<file path="src/rtl/load_return_buffer_pkg.sv">
// rtl/load_return_buffer_pkg.sv - shared memory-interface types for load responses
//
// Holds the default load data / ldstID widths and the response entry struct
// used by the load/store queue, the DCache and the load return buffer.
package load_return_buffer_pkg;

    localparam int LRB_DATA_W = 32;
    localparam int LRB_ID_W   = 4;

    typedef struct packed {
        logic [LRB_DATA_W-1:0] data;
        logic [LRB_ID_W-1:0]   ldst_id;
    } mem_resp_t;

endpackage

</file>
<file path="src/rtl/load_return_buffer.sv">
// rtl/load_return_buffer.sv - FIFO of DCache load responses awaiting core writeback
//
// Ports:
//   clk, rst            clock, synchronous active-low reset
//   valid_in_M          DCache response valid
//   data_in_M           DCache response data
//   ldstID_in_M         ldstID of the response
//   stall_out_M         buffer full, DCache must hold responses
//   valid_out_C         head response available to writeback
//   data_out_C          head data (zero when not valid)
//   ldstID_out_C        head ldstID (zero when not valid)
//   ready_in_C          core accepts the head this cycle
//   count_out           occupancy
//   overflow_out        sticky: a response was dropped while full
//
// Build option: LOAD_RETURN_BUFFER_BYPASS_EN - when the buffer is empty the
// incoming response is presented directly on the C outputs and, if accepted,
// never written into the buffer.
module load_return_buffer
    import load_return_buffer_pkg::*;
#(
    parameter int DEPTH  = 4,
    parameter int DATA_W = LRB_DATA_W,
    parameter int ID_W   = LRB_ID_W
) (
    input  logic                     clk,
    input  logic                     rst,
    input  logic                     valid_in_M,
    input  logic [DATA_W-1:0]        data_in_M,
    input  logic [ID_W-1:0]          ldstID_in_M,
    output logic                     stall_out_M,
    output logic                     valid_out_C,
    output logic [DATA_W-1:0]        data_out_C,
    output logic [ID_W-1:0]          ldstID_out_C,
    input  logic                     ready_in_C,
    output logic [$clog2(DEPTH):0]   count_out,
    output logic                     overflow_out
);

    localparam int PTR_W = $clog2(DEPTH);
    localparam int CNT_W = PTR_W + 1;

    mem_resp_t          mem [DEPTH];
    logic [PTR_W-1:0]   wr_ptr;
    logic [PTR_W-1:0]   rd_ptr;
    logic [CNT_W-1:0]   count;
    logic               overflow;

    logic               empty;
    logic               full;
    logic               bypass;
    logic               take_bypass;
    logic               do_push;
    logic               do_pop;
    logic               do_drop;
    mem_resp_t          head;

    assign empty = (count == '0);
    assign full  = (count == CNT_W'(DEPTH));
    assign head  = mem[rd_ptr];

`ifdef LOAD_RETURN_BUFFER_BYPASS_EN
    assign bypass = empty && valid_in_M;
`else
    assign bypass = 1'b0;
`endif

    // Handshakes are qualified by rst so a reset cycle neither pushes nor pops.
    assign do_pop      = rst && !empty && ready_in_C;
    assign take_bypass = rst && bypass && ready_in_C;
    assign do_push     = rst && valid_in_M && !take_bypass && (!full || do_pop);
    assign do_drop     = rst && valid_in_M && full && !do_pop;

    // Outputs are forced quiet while reset is asserted, not just after it.
    always_comb begin
        valid_out_C  = 1'b0;
        data_out_C   = '0;
        ldstID_out_C = '0;
        if (rst && !empty) begin
            valid_out_C  = 1'b1;
            data_out_C   = DATA_W'(head.data);
            ldstID_out_C = ID_W'(head.ldst_id);
        end else if (rst && bypass) begin
            valid_out_C  = 1'b1;
            data_out_C   = data_in_M;
            ldstID_out_C = ldstID_in_M;
        end
    end

    assign stall_out_M  = rst && full;
    assign count_out    = rst ? count : '0;
    assign overflow_out = overflow;

    always_ff @(posedge clk) begin
        if (!rst) begin
            wr_ptr   <= '0;
            rd_ptr   <= '0;
            count    <= '0;
            overflow <= 1'b0;
        end else begin
            if (do_push) begin
                mem[wr_ptr] <= '{data: LRB_DATA_W'(data_in_M), ldst_id: LRB_ID_W'(ldstID_in_M)};
                wr_ptr      <= wr_ptr + PTR_W'(1);
            end
            if (do_pop) begin
                rd_ptr <= rd_ptr + PTR_W'(1);
            end
            case ({do_push, do_pop})
                2'b10:   count <= count + CNT_W'(1);
                2'b01:   count <= count - CNT_W'(1);
                default: count <= count;
            endcase
            if (do_drop) begin
                overflow <= 1'b1;
            end
        end
    end

endmodule

</file>
<file path="config.mk">
export PLATFORM = asap7
export DESIGN_NAME = load_return_buffer
export DESIGN_NICKNAME = d
export VERILOG_FILES = /design/src/rtl/load_return_buffer_pkg.sv /design/src/rtl/load_return_buffer.sv
export SDC_FILE = /design/constraint.sdc
export NUM_CORES = 1
export LEC_CHECK = 0
export ABC_AREA = 1
export BUFFER_PORTS_ARGS = -buffer_cell BUFx2_ASAP7_75t_R
export CAP_MARGIN = 5
export CORE_MARGIN = 1
export CORE_UTILIZATION = 60
export CORNER = WC
export DETAILED_ROUTE_END_ITERATION = 6
export GPL_ROUTABILITY_DRIVEN = 0
export HOLD_SLACK_MARGIN = 10.0
export PLACE_DENSITY = 0.79
export RECOVER_POWER = 50
export SLEW_MARGIN = 20
export SYNTH_ARGS = -nofsm -noshare
export SYNTH_HDL_FRONTEND = slang
export SYNTH_SLANG_ARGS = --single-unit
</file>
<file path="constraint.sdc">
# times in ps, capacitances in fF
create_clock -name clk -period 760 [get_ports clk]
set_input_delay 152 -clock clk [delete_from_list [all_inputs] [get_ports clk]]
set_output_delay 152 -clock clk [all_outputs]
set_load 1 [all_outputs]
</file>
After elaboration in Yosys (flattened, before gate mapping)

Memories as Yosys holds them, arrays and structs flattened. A register that Yosys moved wholly into a read port is not among the register bits.
Index checks and enable logic that the tools add are counted.

Register bits after elaboration: 8
Latch bits: 0
Bits in writable memories: 144
Bits in read-only memories: 0
Output and inout bits: 42
Word-level logic and storage cells: 35
Memories kept: 1

Memory list:

| name | depth | bits a word | read ports | clocked after memory_dff | write ports | line                     | text |
|---|---|---|---|---|---|---|---|
| mem  | 4     | 36          | 1          | 1                        | 1           | load_return_buffer.sv:43 | `mem_resp_t mem [DEPTH];` |

$add $sub $neg: 4
Multiply operators: 0
Div/mod/pow operators: 0
$lt $le $gt $ge: 0
Equal/unequal tests: 3
Shift-type cells: 0
Multiplexer cells: 10
Bitwise operators: 0
Reduce and logical (&&, ||, !) cells: 13

Operator list:

| kind                | number |
|---|---|
| $mux 32             | 1 |
| $logic_and 1x1->1   | 7 |
| $pmux 3 s2          | 1 |
| $add 2x1->2 const B | 2 |
| $mux 1              | 4 |
| $mux 2              | 2 |
| $mux 4              | 1 |
| $add 3x1->3 const B | 1 |
| $eq 3x3->1 const B  | 1 |
| $logic_not 1->1     | 3 |
| $logic_not 3->1     | 1 |
| $mux 3              | 1 |
| $sub 3x1->3 const B | 1 |
| $eq 2x1->1 const B  | 1 |
| $eq 2x2->1 const B  | 1 |
| $reduce_bool 2->1   | 1 |
| $logic_or 1x1->1    | 1 |

Logic depth before layout (Yosys ltp)

Depth in word-level cells: 9
Mapped depth: 11
Gate-level depth less buffers: 8

Worst setup path after synthesis

OpenSTA, ideal clock, no wires.

Kind: in2out
Start: input port rst
End: output port data_out_C[10]
Data arrival time: 413.3 ps
Data required time: 608.0 ps
Setup slack: 194.7 ps
Stages on the path: 6
Cells stage by stage: BUFx6f INVx6 NOR2x2 NOR2x1 BUFx2 AOI21x1

Longest elaborated chain between the ends: 2

RTL lines:

| what               | line                     | text |
|---|---|---|
| start: declaration | load_return_buffer.sv:27 | `input logic rst,` |
| $logic_and 1x1->1  | load_return_buffer.sv:79 | `if (rst && !empty) begin` |
| $mux 32            | load_return_buffer.sv:79 |  |
| end: declaration   | load_return_buffer.sv:33 | `output logic [DATA_W-1:0] data_out_C,` |

Every way passes these cells.

Final worst setup path

Start: register count[0]
End: memory mem[2][28] (netlist name)

Longest elaborated chain between the ends: 9
Elaborated cells between the ends (all ways): 11
Those cells by class: eq/ne: 1; mux: 3; reduce/logical: 7

RTL lines:

| what                            | line                      | text |
|---|---|---|
| start: declaration              | load_return_buffer.sv:46  | `logic [CNT_W-1:0] count;` |
| start signal: assignment        | load_return_buffer.sv:109 | `2'b10: count <= count + CNT_W'(1);` |
| start signal: assignment        | load_return_buffer.sv:110 | `2'b01: count <= count - CNT_W'(1);` |
| start signal: assignment        | load_return_buffer.sv:111 | `default: count <= count;` |
| $logic_not 3->1                 | load_return_buffer.sv:58  | `assign empty = (count == '0);` |
| $logic_not 1->1                 | load_return_buffer.sv:69  | `assign do_pop = rst && !empty && ready_in_C;` |
| $logic_and 1x1->1 (2 in series) | load_return_buffer.sv:69  |  |
| $logic_or 1x1->1 *              | load_return_buffer.sv:71  | `assign do_push = rst && valid_in_M && !take_bypass && (!full \|\| do_pop);` |
| $logic_and 1x1->1 *             | load_return_buffer.sv:71  |  |
| $mux 1 *                        | load_return_buffer.sv:101 | `if (do_push) begin` |
| $mux 1 *                        | load_return_buffer.sv:95  | `if (!rst) begin` |
| $mux 1 (implied by the code) *  | load_return_buffer.sv:102 | `mem[wr_ptr] <= '{data: LRB_DATA_W'(data_in_M), ldst_id: LRB_ID_W'(ldstID_in_M)};` |
| end: declaration                | load_return_buffer.sv:43  |  |

Mark *: on every way between the ends. The rest lies on a longest branch, timed or not.

==> results by group <==
Floorplan
  • Initial Utilization: 61.3%
  • IO Pins: 82
  • Core area: 199 sq um
  • Die height: 16.3 um
  • Die ar.: 265 sq um
  • Number of core rows: 52
  • Die Width: 16.3 um

Synthesis
  • XOR/XNOR Fraction of Synth Area: 0%
  • Simple-gate share of the synthesized area: 28.0%
  • Sequential fraction of the synthesis area: 36.7%
  • Synthesized area: 122 sq um
  • Syn Inst Count: 901
  • YS warnings: 1
  • Combinational family with the most area after synthesis: simple AND/OR/NAND/NOR gates
  • Area share of fa/ha/maj cells after synthesis: 0%
  • Synth Register Bits: 154
  • Syn Area/Cell: 0.136 sq um
  • Synth cell types: 23
  • Complex-gate fraction of the synthesized area: 26.0%
  • Post-Syn Nets: 941

Layout
  • Final Non-Filler Cells: 1063
  • Most common cell after layout, fill and taps aside: AO21x1
  • Final Util: 63.8%
  • Most frequent cells in the layout: AO21x1 (292), NAND2x1 (184), DFFHQNx1 (152)
  • Share of post-route cells with drive strength above 1: 25.9%
  • Diode count: 0
  • Syn-to-layout area delta: 3.93%
  • Final net count: 987

Global route
  • Largest net degree at the start of global routing: 73
  • Global-route wire length before repair: 3550 um
  • Vias in the first global route: 7363
  • GRT overflow: 0
  • Global Route Usage Sum: 10.4%

Critical path
  • Worst EP required: 858 ps
  • Max FO, Critical Path: 36
  • Worst reg2reg startpoint: count[0]
  • CP Cell Sequence: AND2x2, INVx1, NOR2x1, AO21x1, INVx5, AND2x2, NAND2x1, NAND2x2
  • Cell mode on critical path: AND2x2
  • Startpoint Class: flop
  • FF-to-FF setup slack: 99 ps
  • R2R cell count: 8
  • Max stage delay on crit path: 194 ps
  • CP startpoint: count[0]
  • Setup crit end: mem[2][28]
  • Instance count on the critical path: 8
  • CP Class: reg -> reg
  • Worst EP arrival: 759 ps
  • CP Capture Type: flop
  • Critical path buffers and inverters: 2
  • Slowest-stage cell, CP: AND2x2
  • Worst R2R End: mem[2][28]
  • Crit-path leading delay family: simple AND/OR/NAND/NOR gates

Power and ir drop
  • Peak supply drop: 2.03 mV
  • Leak: 1460 nW
  • Cell Pwr Density: 5480 nW/um^2
  • Internal cell power: 0.498 mW
  • Share of total power in the clock network: 25.5%
  • Combinational fraction of design power: 29.5%
  • Sw Pwr: 0.197 mW
  • Sequential Power Share: 45.0%
  • Switch share: 28.3%
  • Tot Pwr: 0.696 mW

Route
  • Via/cell ratio: 7.33
  • Final ANT Viol Nets: 0
  • Vias: 7788
  • # DRC: 0
  • Initial DRT Pass Iterations: 4
  • DRT iter0 DRCs: 218
  • Routed len/inst: 2.08 um
  • Total Wirelength: 2210 um

Timing
  • Final WS setup: 98.9 ps
  • Final Cycle Share: 87.0%
  • Setup Skew: 8.14 ps
  • Final count of hold timing violations: 0
  • Unrepaired setup endpoints after global routing: no
  • Max Freq: 1510 MHz
  • Final setup TNS: 0 ps
  • Final setup vio count: 0
  • Slew @ Worst Pin: 383 ps
  • Slew headroom: -19.6%
  • Final Max Tran Viols: 170
  • Min cycle time layout: 661 ps

Clock tree
  • Clock-pin slew on the worst setup and hold paths: 24 ps
  • Clk Latency, worst-skew pair: 124 ps
  • Cts bufs inserted: 17
  • Hold_buf cts: 0
  • Setup repair bufs after CTS: 0
  • CTS H-tree lvls: 4
  • CTS sink cnt: 154
  • CTS tree: built
  • PostCTS Resize Cnt: 0
  • Root Driver: BUFx4
  • Max clock buf depth: 2

Placement
  • Worst Setup Slack post-DPL: 119 ps
  • IO buf count: 81
  • Dpl cells: 1030
  • Post-DP HPWL: 1320 um

Min path
  • Tightest Hold Check Type: in -> reg

Run
  • Max_cap viols: 0

Status
  • Violated checks: slew limit
  • Outcome: finished with violations
sequential cells by signal, summed over array words and instances (netlist names), named ones only:
register,count
overflow_out,1
count,3
rd_ptr,2
wr_ptr,2
mem,144
layer usage:
layer	vias up	wire length (um)	track usage (%)
M6	0	0	0
M1	3068	-	-
M4	60	204	3.11
M2	4273	849	23.5
M5	0	57	2.35
M7	-	0	0
M3	387	1100	21.3
logic make-up after synthesis:
kind of cell / Yosys count
compound gates: 346
flops: 154
buf+inv: 88
simple gates: 313
area by class of cell:
cell class / instances / area [sq um]
tap: 104 / 3.03
clock inverter: 3 / 0.219
fill: 1088 / 72.3
multi-input combinational: 659 / 65.0
sequential: 154 / 45.0
inverter: 16 / 0.875
timing repair buffer: 99 / 7.87
clock buffer: 28 / 5.15
power by group through the flow:
stage	clock [mW]	sequential, mW	combinational [mW]
final	0.178	0.313	0.205
after floorplan	0	0.315	0.185
after CTS	0.179	0.314	0.206
after global routing	0.185	0.317	0.215
after global placement	0	0.320	0.203
after detailed placement	0	0.320	0.204
how the worst min path moves through the flow:
stage	depth (start not counted)	startpoint	to
6_report	3	data_in_M[30]	mem[0][34]
5_1_grt	3	data_in_M[30]	mem[0][34]
4_1_cts	3	data_in_M[30]	mem[0][34]
3_5_place_dp	2	mem[3][23]	mem[3][23]
3_3_place_gp	2	mem[3][32]	mem[3][32]
2_1_floorplan	2	mem[3][0]	mem[3][0]
tightest hold or removal path, stage by stage:
cell and delay (ps):
BUFx2 31, NAND2x2 20, NAND2x2 12
synthesized netlist by cell type, drive strengths merged:
master  count  area share, %
INV        16           0.67
OR3         2           0.14
NAND2     282             25
BUF        72            8.6
AOI21      47            4.5
DFFHQN    154             37
AND3        1          0.072
AO21      292             21
OA21        3           0.25
AND2       11           0.98
NOR3        2           0.26
OAI21       4           0.38
NOR2       15            1.1
through the flow:
stage / instance area (sq um) / hold slack [ps]
after floorplan: 122 / 91.1
after global placement: 122 / 93.2
after detailed placement: 122 / 93.1
after CTS: 128 / 67.1
after global routing: 127 / 64.1
final: 127 / 70.0
Note: power is estimated with default switching activity, not from simulation.
